$ cat src/rtl/serial_adder.sv
// Bit-serial adder: one full_adder cell plus a carry flop computes
// {cout,sum} = a + b + cin over WIDTH cycles, LSB first.

module full_adder (
  input  logic a,
  input  logic b,
  input  logic cin,
  output logic sum,
  output logic cout
);
  assign sum  = a ^ b ^ cin;
  assign cout = (a & b) | (cin & (a ^ b));
endmodule

module serial_adder #(
  parameter int unsigned WIDTH = 8
) (
  input  logic             clk,
  input  logic             rst_n,
  input  logic             start,
  input  logic [WIDTH-1:0] a,
  input  logic [WIDTH-1:0] b,
  input  logic             cin,
  output logic             busy,
  output logic             done,
  output logic [WIDTH-1:0] sum,
  output logic             cout
);
  localparam int unsigned CNT_W = $clog2(WIDTH + 1);
  localparam logic [CNT_W-1:0] LAST_BIT = CNT_W'(WIDTH - 1);

  typedef enum logic [1:0] {IDLE, RUN, DONE} state_e;

  state_e             state_q, state_d;
  logic [WIDTH-1:0]   a_sr_q, a_sr_d;
  logic [WIDTH-1:0]   b_sr_q, b_sr_d;
  logic [WIDTH-1:0]   res_sr_q, res_sr_d;
  logic               carry_q, carry_d;
  logic [CNT_W-1:0]   cnt_q, cnt_d;
  logic [WIDTH-1:0]   sum_q, sum_d;
  logic               cout_q, cout_d;

  logic fa_sum;
  logic fa_cout;

  full_adder u_fa (
    .a    (a_sr_q[0]),
    .b    (b_sr_q[0]),
    .cin  (carry_q),
    .sum  (fa_sum),
    .cout (fa_cout)
  );

  always_comb begin
    // NOTE: every signal gets its hold value first so no path leaves it unassigned (no latch).
    state_d  = state_q;
    a_sr_d   = a_sr_q;
    b_sr_d   = b_sr_q;
    res_sr_d = res_sr_q;
    carry_d  = carry_q;
    cnt_d    = cnt_q;
    sum_d    = sum_q;
    cout_d   = cout_q;

    unique case (state_q)
      IDLE: begin
        if (start) begin
          a_sr_d  = a;
          b_sr_d  = b;
          carry_d = cin;
          cnt_d   = '0;
          state_d = RUN;
        end
      end
      RUN: begin
        res_sr_d = {fa_sum, res_sr_q[WIDTH-1:1]};
        a_sr_d   = {1'b0, a_sr_q[WIDTH-1:1]};
        b_sr_d   = {1'b0, b_sr_q[WIDTH-1:1]};
        carry_d  = fa_cout;
        cnt_d    = cnt_q + CNT_W'(1);
        // The last sum bit is still in flight, so publish from the shift-in value.
        if (cnt_q == LAST_BIT) begin
          sum_d   = {fa_sum, res_sr_q[WIDTH-1:1]};
          cout_d  = fa_cout;
          state_d = DONE;
        end
      end
      DONE:    state_d = IDLE;
      default: state_d = IDLE;
    endcase
  end

  // NOTE: sequential state uses non-blocking assignments so all flops update from pre-edge values.
  always_ff @(posedge clk or negedge rst_n) begin
    if (!rst_n) begin
      state_q  <= IDLE;
      a_sr_q   <= '0;
      b_sr_q   <= '0;
      res_sr_q <= '0;
      carry_q  <= 1'b0;
      cnt_q    <= '0;
      sum_q    <= '0;
      cout_q   <= 1'b0;
    end else begin
      state_q  <= state_d;
      a_sr_q   <= a_sr_d;
      b_sr_q   <= b_sr_d;
      res_sr_q <= res_sr_d;
      carry_q  <= carry_d;
      cnt_q    <= cnt_d;
      sum_q    <= sum_d;
      cout_q   <= cout_d;
    end
  end

  assign busy = (state_q == RUN);
  assign done = (state_q == DONE);
  assign sum  = sum_q;
  assign cout = cout_q;

endmodule

$ cat config.mk
export PLATFORM = ihp-sg13g2
export DESIGN_NAME = serial_adder
export DESIGN_NICKNAME = d
export VERILOG_FILES = /design/src/rtl/serial_adder.sv
export SDC_FILE = /design/constraint.sdc
export NUM_CORES = 1
export LEC_CHECK = 0
export BUFFER_PORTS_ARGS = -buffer_cell sg13g2_buf_4
export CAP_MARGIN = 20
export CORE_ASPECT_RATIO = 1.25
export CORE_UTILIZATION = 55
export DETAILED_ROUTE_END_ITERATION = 7
export GPL_TIMING_DRIVEN = 0
export MAX_ROUTING_LAYER = Metal4
export PLACE_DENSITY = 0.8
export SLEW_MARGIN = 20
export SYNTH_ARGS = -nofsm -noshare
export SYNTH_HDL_FRONTEND = slang
export SYNTH_HIERARCHICAL = 1
export SYNTH_SLANG_ARGS = --single-unit
$ cat constraint.sdc
create_clock -name clk -period 1.2 [get_ports clk]
set_input_delay 0 -clock clk [delete_from_list [all_inputs] [get_ports clk]]
set_output_delay 0 -clock clk [all_outputs]
set_load 0.03 [all_outputs]
==> flow_summary.json, run 1 <==
{
  "cp-start-kind": "register",
  "grt.overflow.total": 0,
  "crit_path_max_fanout": 8,
  "synth_seq_area_share_pct": 59.2,
  "worstPathArrival_ns": 1.22,
  "setup-tns-final_ns": 0,
  "commonest_cells_after_routing_fill_and_taps_aside": "sg13g2_mux2_1 (49), sg13g2_buf_4 (45), sg13g2_dfrbpq_1 (38)",
  "timing.critical_path.to_type": "register",
  "setup_slack_at_placement_ns": -0.0936,
  "vias": 1116,
  "die-height_um": 121,
  "wl_metal3_um": 2190,
  "antenna_left": 0,
  "synth.lib_cells_used.distinct": 19,
  "layout_skew_ns": 0.00667,
  "drv_slew": 0,
  "clock_sink_count": 39,
  "power.ir.vdd_worst_mv": 5.55,
  "final_hold_viol_count": 0,
  "syn_nets": 149,
  "first_global_vias": 1248,
  "max_slew.worst_pin.slew_ns": 0.238,
  "route.detailed.wl_per_inst_um": 27.4,
  "initial_core_util_pct": 57.0,
  "layout_min_cycle_time_ns": 1.12,
  "grt_pass1_wl_um": 7980,
  "number_of_antenna_violations_at_the_first_check_in_global_routing": 0,
  "placedCellCount": 170,
  "type_of_the_most_critical_hold_path": "in -> reg",
  "cts-root-to-sink-buffers": 2,
  "floorplan.tapcells": 0,
  "placement.io_buffers": 30,
  "maximum_number_of_pins_on_one_net_before_global_route_repair": 9,
  "rsz0062_at_grt": "no",
  "fanout_violations": 0,
  "cap_viol_max_count": 0,
  "area_growth_pct": 21.9,
  "post_route_cells_drive_above_1_share_pct": 29.5,
  "synthesis.instances": 129,
  "pwr_density_cell_mw_per_mm2": 1290,
  "cts_made_buffers": 9,
  "routabilityCongestion": 0.595,
  "cp.required_ns": 1.30,
  "fp-row-count": 22,
  "timing.final.ws_setup_ns": 0.0797,
  "stdcell_count": 183,
  "criticalPathCategory": "reg -> reg",
  "avgViaCountPerCell": 6.10,
  "drt_drc_violations_left": 0,
  "antenna_cells": 0,
  "slew_headroom_pct": 90.5,
  "mostFrequentLayoutCell": "sg13g2_mux2_1",
  "die_width_um": 104,
  "timing.final.setup_violations": 0,
  "placed_cell_area_mm2": 0.00374,
  "static-leakage-power_nw": 141,
  "timing_limited_maximum_frequency_mhz": 893,
  "place_hpwl_um": 3820,
  "final_min_period_over_clock_period_pct": 93.4,
  "synth_cell_area_mm2": 0.00323,
  "total_power_mw": 5.07,
  "num-fill-cells": 244,
  "dr_wl_metal4_um": 129,
  "nets": 204,
  "master_cell_of_the_clock_root_buffer": "sg13g2_buf_4",
  "clkLatencyLatePin_ns": 0.22,
  "drt_pass1_iterations": 4,
  "yosysWarningCount": 4,
  "core_area_mm2": 0.00567,
  "fp.dieArea_mm2": 0.0125,
  "ioPinCount": 31,
  "drt-metal2-wl_um": 2690,
  "wirelength_um": 5010,
  "cts_max_level": 3,
  "postSynthRegisterBits": 39,
  "grt_use_total_pct": 8.58,
  "outcome": "finished clean",
  "drt_first_iter_violations": 44,
  "path_clk_slew_ns": 0.04,
  "post_synth.cell_area_avg_um2": 25.0,
  "tritoncts": "done",
  "finish.instance_area_mm2": 0.00394
}
-- layout make-up --
cell class / instances / area [µm²] / share of cell area [%]
Clock buffer: 9 / 131 / 3.32
Sequential cell: 39 / 1910 / 48.6
Inverter: 4 / 21.8 / 0.553
Timing Repair Buffer: 44 / 570 / 14.5
Clock inverter: 1 / 5.44 / 0.138
Buffer: 7 / 120 / 3.04
Multi-Input combinational cell: 79 / 1180 / 29.9
-- cells by family (layout without fill, tap and decap cells) --
family | count (synthesis) | in the layout | synth area share, %
mux | 49 | 49 | 27.5
flops | 39 | 39 | 59.2
simple gates | 18 | 18 | 5.11
buf+inv | 11 | 65 | 4.38
compound gates | 10 | 10 | 2.92
xor+xnor | 2 | 2 | 0.899
-- final timing paths --
kind,cells past startpoint,slack [ns],from,end
max in group asynchronous,3,0.72,rst_n,b_sr_q[0]
hold / removal,4,0.07,start,cnt_q[1]
setup reg to reg,6,0.08,state_q[0],sum[4]
setup / recovery,6,0.08,state_q[0],sum[4]
min in group asynchronous,2,0.11,rst_n,res_sr_q[1]
hold reg to reg,1,0.32,b_sr_q[1],b_sr_q[1]
-- per-layer routing --
metal   part of all wire (%)  up-vias  track usage (%)
Metal1                     -      596                -
Metal3                    44       16             9.30
Metal4                   2.6        0                0
Metal5                     0        -                -
Metal2                    54      504             16.2
-- where the power goes --
part	internal, mW	switching [mW]	total (mW)
logic	1.05	0.625	1.67
registers	2.59	0.253	2.85
clock network	0.277	0.276	0.553
total	3.92	1.15	5.07
-- cells in the mapped netlist, drive strengths merged --
master	instances	area share [%]
o21ai	7	2.0
a21oi	1	0.28
nand3b	1	0.39
nor2b	2	0.56
xnor2	2	0.90
dfrbpq	39	59
mux2	49	28
nand2	3	0.67
nand3	2	0.56
nor2	4	1.0
buf	7	3.7
a22oi	2	0.67
nor3	2	0.79
nand2b	2	0.56
or2	2	0.56
inv	4	0.67
-- per-stage QoR --
stage	hold slack [ns]	utilization, %
floorplan	0.0970	-
global placement	0.220	64.7
detailed placement	0.223	66.1
CTS	0.0518	69.2
global route	0.0499	69.5
finish	0.0693	69.5
-- sequential cells by signal, indices dropped and copies added, names as in the netlist --
| register | flops |
|---|---|
| a_sr_q | 8 |
| b_sr_q | 8 |
| carry_q | 1 |
| cnt_q | 4 |
| cout | 1 |
| res_sr_q | 7 |
| state_q | 2 |
| sum | 8 |
-- critical path, cell delays in order, from the launching register on --
cell and delay, ns:
sg13g2_dfrbpq_2 0.23, sg13g2_nand2b_1 0.08, sg13g2_buf_4 0.10, sg13g2_nor3_2 0.14
sg13g2_buf_8 0.11, sg13g2_buf_2 0.14, sg13g2_mux2_1 0.19
-- repair_timing --
| action | in CTS | in global routing |
|---|---|---|
| pin swaps | 0 | 1 |
| endpoints found under the setup margin | 20 | 14 |
| resized for setup | 5 | 2 |
| hold endpoints to repair | 2 | 0 |
| hold buffers | 2 | 0 |
| setup buffers | 0 | 1 |
Note: power is estimated with default switching activity, not from simulation.
==> inputs of run 2 (changes only) <==
--- a/config.mk
+++ b/config.mk
@@ -7,12 +7,14 @@
 export LEC_CHECK = 0
 export BUFFER_PORTS_ARGS = -buffer_cell sg13g2_buf_4
 export CAP_MARGIN = 20
+export CELL_PAD_IN_SITES_DETAIL_PLACEMENT = 2
+export CELL_PAD_IN_SITES_GLOBAL_PLACEMENT = 2
 export CORE_ASPECT_RATIO = 1.25
-export CORE_UTILIZATION = 55
+export CORE_UTILIZATION = 41
 export DETAILED_ROUTE_END_ITERATION = 7
 export GPL_TIMING_DRIVEN = 0
 export MAX_ROUTING_LAYER = Metal4
-export PLACE_DENSITY = 0.8
+export PLACE_DENSITY = 0.81
 export SLEW_MARGIN = 20
 export SYNTH_ARGS = -nofsm -noshare
 export SYNTH_HDL_FRONTEND = slang
==> run 2 against run 1 <==
Effect of this change:
- core utilization down 17 points
- sequential power about the same
- hold slack worse by 0.053 ns
- combinational power is essentially flat
- via count down 1.1%
- routed wire length increased by 11%
- count of clock-buffer cells in the layout unchanged
- total power grew 0.60%
- critical path depth rose by 1
- first-iteration DRC count decreased by 4.5%
- flip-flop and latch count unchanged
- critical endpoint is now a_sr_q[3]
==> flow_summary.json, run 2 (synthesis gave the netlist of run 1 again) <==
{
  "place_hpwl_um": 4380,
  "crit_path_max_fanout": 8,
  "mostFrequentLayoutCell": "sg13g2_mux2_1",
  "fp-row-count": 25,
  "worstSetupStartpoint": "state_q[1]",
  "layout_min_cycle_time_ns": 1.12,
  "grt_pass1_wl_um": 8810,
  "timing.critical_path.to_type": "register",
  "placed_cell_area_mm2": 0.00375,
  "antenna_left": 0,
  "power.ir.vdd_worst_mv": 7.57,
  "final_hold_viol_count": 0,
  "fanout_violations": 0,
  "maximum_number_of_pins_on_one_net_before_global_route_repair": 9,
  "max_slew.worst_pin.slew_ns": 0.230,
  "cap_viol_max_count": 0,
  "die_width_um": 114,
  "final-seq-area_mm2": 0.00191,
  "route.detailed.wl_per_inst_um": 30.5,
  "drt_drc_violations_left": 0,
  "first_global_vias": 1290,
  "die-height_um": 134,
  "floorplan.tapcells": 0,
  "pwr_density_cell_mw_per_mm2": 1300,
  "cpLargestDelayFamily": "buffers and inverters",
  "drv_slew": 0,
  "cp-start-kind": "register",
  "worstPathArrival_ns": 1.24,
  "master_cell_of_the_clock_root_buffer": "sg13g2_buf_4",
  "timing.critical_path.depth": 7,
  "cp_cell_sequence": "buf_4 -> buf_2 -> or2_1 -> buf_4 -> buf_8 -> buf_4 -> mux2_1",
  "hold_path.startpoint": "b[7]",
  "cts_max_level": 3,
  "path_buf_inv": 5,
  "drt_pass1_iterations": 4,
  "cts_made_buffers": 9,
  "ioPinCount": 31,
  "post_route_cells_drive_above_1_share_pct": 29.5,
  "placement.io_buffers": 30,
  "num-fill-cells": 420,
  "drt_first_iter_violations": 42,
  "clock_sink_count": 39,
  "routabilityCongestion": 0.584,
  "grt.overflow.total": 0,
  "logic_depth_of_the_worst_register_to_register_path": 7,
  "stdcell_count": 183,
  "timing.final.setup_violations": 0,
  "fp.dieArea_mm2": 0.0154,
  "commonest_cells_after_routing_fill_and_taps_aside": "sg13g2_mux2_1 (49), sg13g2_buf_4 (46), sg13g2_dfrbpq_1 (38)",
  "cts-root-to-sink-buffers": 2,
  "critical_path.max_stage_delay_ns": 0.19,
  "avgViaCountPerCell": 6.03,
  "initial_core_util_pct": 43.4,
  "cp.required_ns": 1.31,
  "finish.instance_area_mm2": 0.00392,
  "rsz0062_at_grt": "no",
  "wirelength_um": 5580,
  "crit_path_frequent_cell": "sg13g2_buf_4",
  "holdPathStages": 3,
  "tritoncts": "done",
  "antenna_cells": 0,
  "multi_input_area_mm2": 0.00118,
  "cts_hold_buf": 0,
  "vias": 1104,
  "core_area_mm2": 0.00744,
  "timing.rr.start": "state_q[1]",
  "static-leakage-power_nw": 247,
  "total_power_mw": 5.10,
  "number_of_antenna_violations_at_the_first_check_in_global_routing": 0,
  "timing_limited_maximum_frequency_mhz": 889,
  "grt_use_total_pct": 7.46,
  "hold_ws_ns": 0.0158,
  "layout_skew_ns": 0.00456,
  "path_clk_slew_ns": 0.04,
  "area_growth_pct": 21.5,
  "utilization_pct": 52.8,
  "criticalPathCategory": "reg -> reg",
  "crit_path_top_delay_cell": "sg13g2_dfrbpq_1",
  "outcome": "finished clean",
  "nets": 204,
  "slew_headroom_pct": 90.8,
  "clkLatencyLatePin_ns": 0.23,
  "placedCellCount": 171,
  "final_min_period_over_clock_period_pct": 93.7,
  "type_of_the_most_critical_hold_path": "in -> reg"
}
## run 2: changes by cell type in the layout (fill, tap and decap cells not counted), sizes merged
cell	before	now
dlygate4sd3	2	0
buf	58	60
## run 2: cell type report
class | instances | area share [%]
multi-input cells | 79 | 30.0
flip-flops and latches | 39 | 48.7
inverters | 4 | 0.555
repair buffers | 44 | 14.2
clock buffers | 9 | 3.33
clock inverters | 1 | 0.139
plain buffers | 7 | 3.05
## run 2: worst paths after layout
path	endpoint	slack [ns]
max	a_sr_q[3]	0.08
min	b_sr_q[7]	0.02
max reg2reg	a_sr_q[3]	0.08
min reg2reg	sum[0]	0.32
max in group asynchronous	cnt_q[1]	0.52
min in group asynchronous	sum[1]	0.12
## run 2: through the flow
step | setup WS, ns | TNS (ns)
floorplan | 0.292 | 0
global placement | 0.207 | 0
detailed placement | -0.133 | -1.46
CTS | 0.0128 | 0
global route | 0.0158 | 0
finish | 0.0756 | 0
## run 2: where the power goes
part / total, mW / switching (mW) / internal (mW)
clock: 0.563 / 0.285 / 0.277
combinational: 1.69 / 0.641 / 1.05
sequential: 2.85 / 0.255 / 2.59
## run 2: worst min-delay path: stages
cell	delay (ns)
sg13g2_buf_4	0.06
sg13g2_a22oi_1	0.07
sg13g2_o21ai_1	0.07
## run 2: repair_timing
item | CTS | global route
setup buffers | 0 | 2
endpoints found under the hold margin | 0 | 0
gates resized for setup | 5 | 3
pin swaps | 0 | 2
endpoints found under the setup margin | 20 | 15
## run 2: per-layer routing
| layer | vias up | track usage [%] | wire, µm |
|---|---|---|---|
| Metal3 | 2 | 8.22 | 2320 |
| Metal2 | 506 | 14.0 | 3260 |
| Metal4 | 0 | 0 | 1 |
| Metal1 | 596 | - | - |
| Metal5 | - | - | 0 |
==> inputs of run 3 (changes only) <==
--- a/config.mk
+++ b/config.mk
@@ -5,16 +5,17 @@
 export SDC_FILE = /design/constraint.sdc
 export NUM_CORES = 1
 export LEC_CHECK = 0
+export ABC_AREA = 1
 export BUFFER_PORTS_ARGS = -buffer_cell sg13g2_buf_4
 export CAP_MARGIN = 20
 export CELL_PAD_IN_SITES_DETAIL_PLACEMENT = 2
 export CELL_PAD_IN_SITES_GLOBAL_PLACEMENT = 2
 export CORE_ASPECT_RATIO = 1.25
-export CORE_UTILIZATION = 41
+export CORE_UTILIZATION = 37
 export DETAILED_ROUTE_END_ITERATION = 7
 export GPL_TIMING_DRIVEN = 0
 export MAX_ROUTING_LAYER = Metal4
-export PLACE_DENSITY = 0.81
+export PLACE_DENSITY = 0.8
 export SLEW_MARGIN = 20
 export SYNTH_ARGS = -nofsm -noshare
 export SYNTH_HDL_FRONTEND = slang
==> run 3 against run 2 <==
Effect of this change:
- combinational power is 20% higher
- cell area grew 9.4%
- area after synthesis grew 9.4%
- clock power rose by 1%
- via count up 37%
- critical path type unchanged
- critical endpoint is now cnt_q[1]
- largest power group unchanged
==> flow_summary.json, run 3 <==
{
  "crit_path_top_delay_cell": "sg13g2_dfrbpq_2",
  "tritoncts": "done",
  "synthDominantAreaCellType": "sg13g2_dfrbpq_1",
  "fp-row-count": 28,
  "hold_ws_ns": 0.0259,
  "nets": 294,
  "slew_headroom_pct": 90.0,
  "routabilityCongestion": 0.583,
  "path_clk_slew_ns": 0.04,
  "pwr_density_cell_mw_per_mm2": 1270,
  "clkLatencyLatePin_ns": 0.23,
  "post_synth.cell_area_avg_um2": 16.5,
  "timing.final.setup_violations": 0,
  "final_min_period_over_clock_period_pct": 89.6,
  "rsz0062_at_grt": "no",
  "fanout_violations": 0,
  "initial_core_util_pct": 38.4,
  "avgViaCountPerCell": 5.53,
  "cts_made_buffers": 9,
  "power.ir.vdd_worst_mv": 8.59,
  "master_cell_of_the_clock_root_buffer": "sg13g2_buf_4",
  "finish.instance_area_mm2": 0.00429,
  "crit_path_max_fanout": 8,
  "ioPinCount": 31,
  "static-leakage-power_nw": 323,
  "mostFrequentLayoutCell": "sg13g2_nand2_1",
  "cts_max_level": 3,
  "path_buf_inv": 3,
  "placement.io_buffers": 30,
  "utilization_pct": 46.7,
  "dominantRegCellSynth": "sg13g2_dfrbpq_1",
  "drt_first_iter_violations": 81,
  "placedCellCount": 261,
  "type_of_the_most_critical_hold_path": "in -> reg",
  "max_slew.worst_pin.slew_ns": 0.252,
  "fp.dieArea_mm2": 0.0177,
  "wl_metal3_um": 2870,
  "final-seq-area_mm2": 0.00191,
  "cp.required_ns": 1.30,
  "place_hpwl_um": 5470,
  "drt-metal2-wl_um": 4030,
  "holdPathStages": 4,
  "commonest_cells_after_routing_fill_and_taps_aside": "sg13g2_nand2_1 (50), sg13g2_buf_4 (43), sg13g2_dfrbpq_1 (38)",
  "cp_cell_sequence": "o21ai_1 -> buf_4 -> buf_8 -> buf_1 -> nand2_1 -> o21ai_1",
  "post_route_cells_drive_above_1_share_pct": 29.7,
  "cpLargestDelayFamily": "buffers and inverters",
  "rr_endpoint": "cnt_q[1]",
  "final_hold_viol_count": 0,
  "grt_use_total_pct": 8.31,
  "drt_drc_violations_left": 0,
  "clock_sink_count": 39,
  "synth_cell_area_mm2": 0.00353,
  "placed_cell_area_mm2": 0.00409,
  "post-cts-setup-buffer-count": 0,
  "core_area_mm2": 0.00920,
  "critical_path.max_stage_delay_ns": 0.22,
  "cts-root-to-sink-buffers": 2,
  "yosysWarningCount": 4,
  "synth_top_area_share_pct": 54.1,
  "antenna_cells": 0,
  "hold_path.startpoint": "b[6]",
  "syn_nets": 234,
  "num-fill-cells": 621,
  "area_growth_pct": 21.6,
  "antenna_left": 0,
  "die-height_um": 144,
  "die_width_um": 122,
  "synth_seq_area_share_pct": 54.1,
  "synthMostInstantiatedCell": "sg13g2_nand2_1",
  "crit_path_frequent_cell": "sg13g2_o21ai_1",
  "wirelength_um": 6960,
  "drt_pass1_iterations": 4,
  "floorplan.tapcells": 0,
  "timing_limited_maximum_frequency_mhz": 930,
  "maximum_number_of_pins_on_one_net_before_global_route_repair": 9,
  "cap_viol_max_count": 0,
  "logic_depth_of_the_worst_register_to_register_path": 6,
  "cp-start-kind": "register",
  "multi_input_area_mm2": 0.00128,
  "synth.lib_cells_used.distinct": 22,
  "outcome": "finished clean",
  "drv_slew": 0,
  "timing.rr.start": "state_q[0]",
  "reg2reg_slack_ns": 0.12,
  "route.detailed.wl_per_inst_um": 25.5,
  "post_synth_main_area_contributors": "sg13g2_dfrbpq_1 (54%), sg13g2_nand2_1 (10%), sg13g2_a21oi_1 (4.6%)",
  "grt.overflow.total": 0,
  "layout_min_cycle_time_ns": 1.08,
  "number_of_antenna_violations_at_the_first_check_in_global_routing": 0,
  "timing.critical_path.to_type": "register",
  "synth_commonest_cells": "sg13g2_nand2_1 (50), sg13g2_dfrbpq_1 (39), sg13g2_nor2_1 (22)",
  "stdcell_count": 273,
  "worstPathArrival_ns": 1.18,
  "postSynthRegisterBits": 39,
  "criticalPathCategory": "reg -> reg",
  "layout_skew_ns": 0.00317,
  "dr_wl_metal4_um": 53,
  "vias": 1509,
  "first_global_vias": 1802,
  "grt_pass1_wl_um": 11600,
  "hold-path-endpoint": "b_sr_q[6]",
  "synthesis.instances": 214
}
[run 3: changes by cell type after synthesis, sizes merged, moves of 2 or more]
| cell | delta |
|---|---|
| a21oi | +18 |
| a22oi | -2 |
| buf | +5 |
| inv | +12 |
| mux2 | -48 |
| nand2 | +49 |
| nand3 | +14 |
| nor2 | +28 |
| nor2b | +11 |
| o21ai | +3 |
| or2 | -2 |
[run 3: worst max path at each step]
stage / from / end / slack, ns / depth (start not counted)
floorplan: state_q[0] / res_sr_q[1] / 0.41 / 5
global placement: cnt_q[0] / cout / 0.34 / 5
detailed placement: state_q[0] / a_sr_q[6] / -0.25 / 9
CTS: state_q[0] / busy / 0.03 / 7
global route: state_q[1] / cnt_q[1] / 0.02 / 7
finish: state_q[0] / cnt_q[1] / 0.12 / 6
[run 3: repair_timing]
action / 4_1_cts / 5_1_grt
cloned: 0 / 0
resized for setup: 5 / 4
hold buffers: 2 / 0
hold endpoints to repair: 2 / 0
setup endpoints to repair: 19 / 13
[run 3: per-stage QoR]
stage / power, mW / setup WS (ns) / setup TNS [ns]
6_report: 5.46 / 0.125 / 0
2_1_floorplan: 4.21 / 0.413 / 0
5_1_grt: 5.86 / 0.0229 / 0
3_3_place_gp: 4.73 / 0.338 / 0
4_1_cts: 5.50 / 0.0281 / 0
3_5_place_dp: 4.90 / -0.254 / -2.87
[run 3: routing by layer]
metal | vias up | part of all wire [%] | global-route usage (%)
Metal1 | 823 | - | -
Metal4 | 0 | 0.76 | 0
Metal5 | - | 0 | -
Metal3 | 9 | 41 | 9.40
Metal2 | 677 | 58 | 15.3
[run 3: cell families after synthesis]
kind of cell	share of synthesized area (%)
buffers and inverters	9.55
AOI/OAI and AO/OA	7.60
and+or+nand+nor	27.8
DFF	54.1
muxes	0.514
xor gates and xnor gates	0.411
[run 3: layout make-up]
| cell class | count | share of cell area, % |
|---|---|---|
| buffer | 12 | 5.66 |
| clock buffer | 9 | 3.04 |
| clock inverter | 1 | 0.127 |
| inverter | 16 | 2.20 |
| multi-input combinational | 147 | 29.9 |
| sequential | 39 | 44.5 |
| timing repair buffer | 49 | 14.5 |
[run 3: where the power goes]
group          internal, mW  total, mW  switching [mW]
Combinational         0.969       2.02            1.05
Sequential             2.63       2.87           0.241
Clock                 0.277      0.571           0.294
Total                  3.87       5.46            1.59
[run 3: worst reg2reg max path, stage delays in order (launching register included)]
cell             delay (ns)
sg13g2_dfrbpq_2        0.22
sg13g2_o21ai_1         0.12
sg13g2_buf_4           0.16
sg13g2_buf_8           0.09
sg13g2_buf_1           0.22
sg13g2_nand2_1         0.09
sg13g2_o21ai_1         0.05
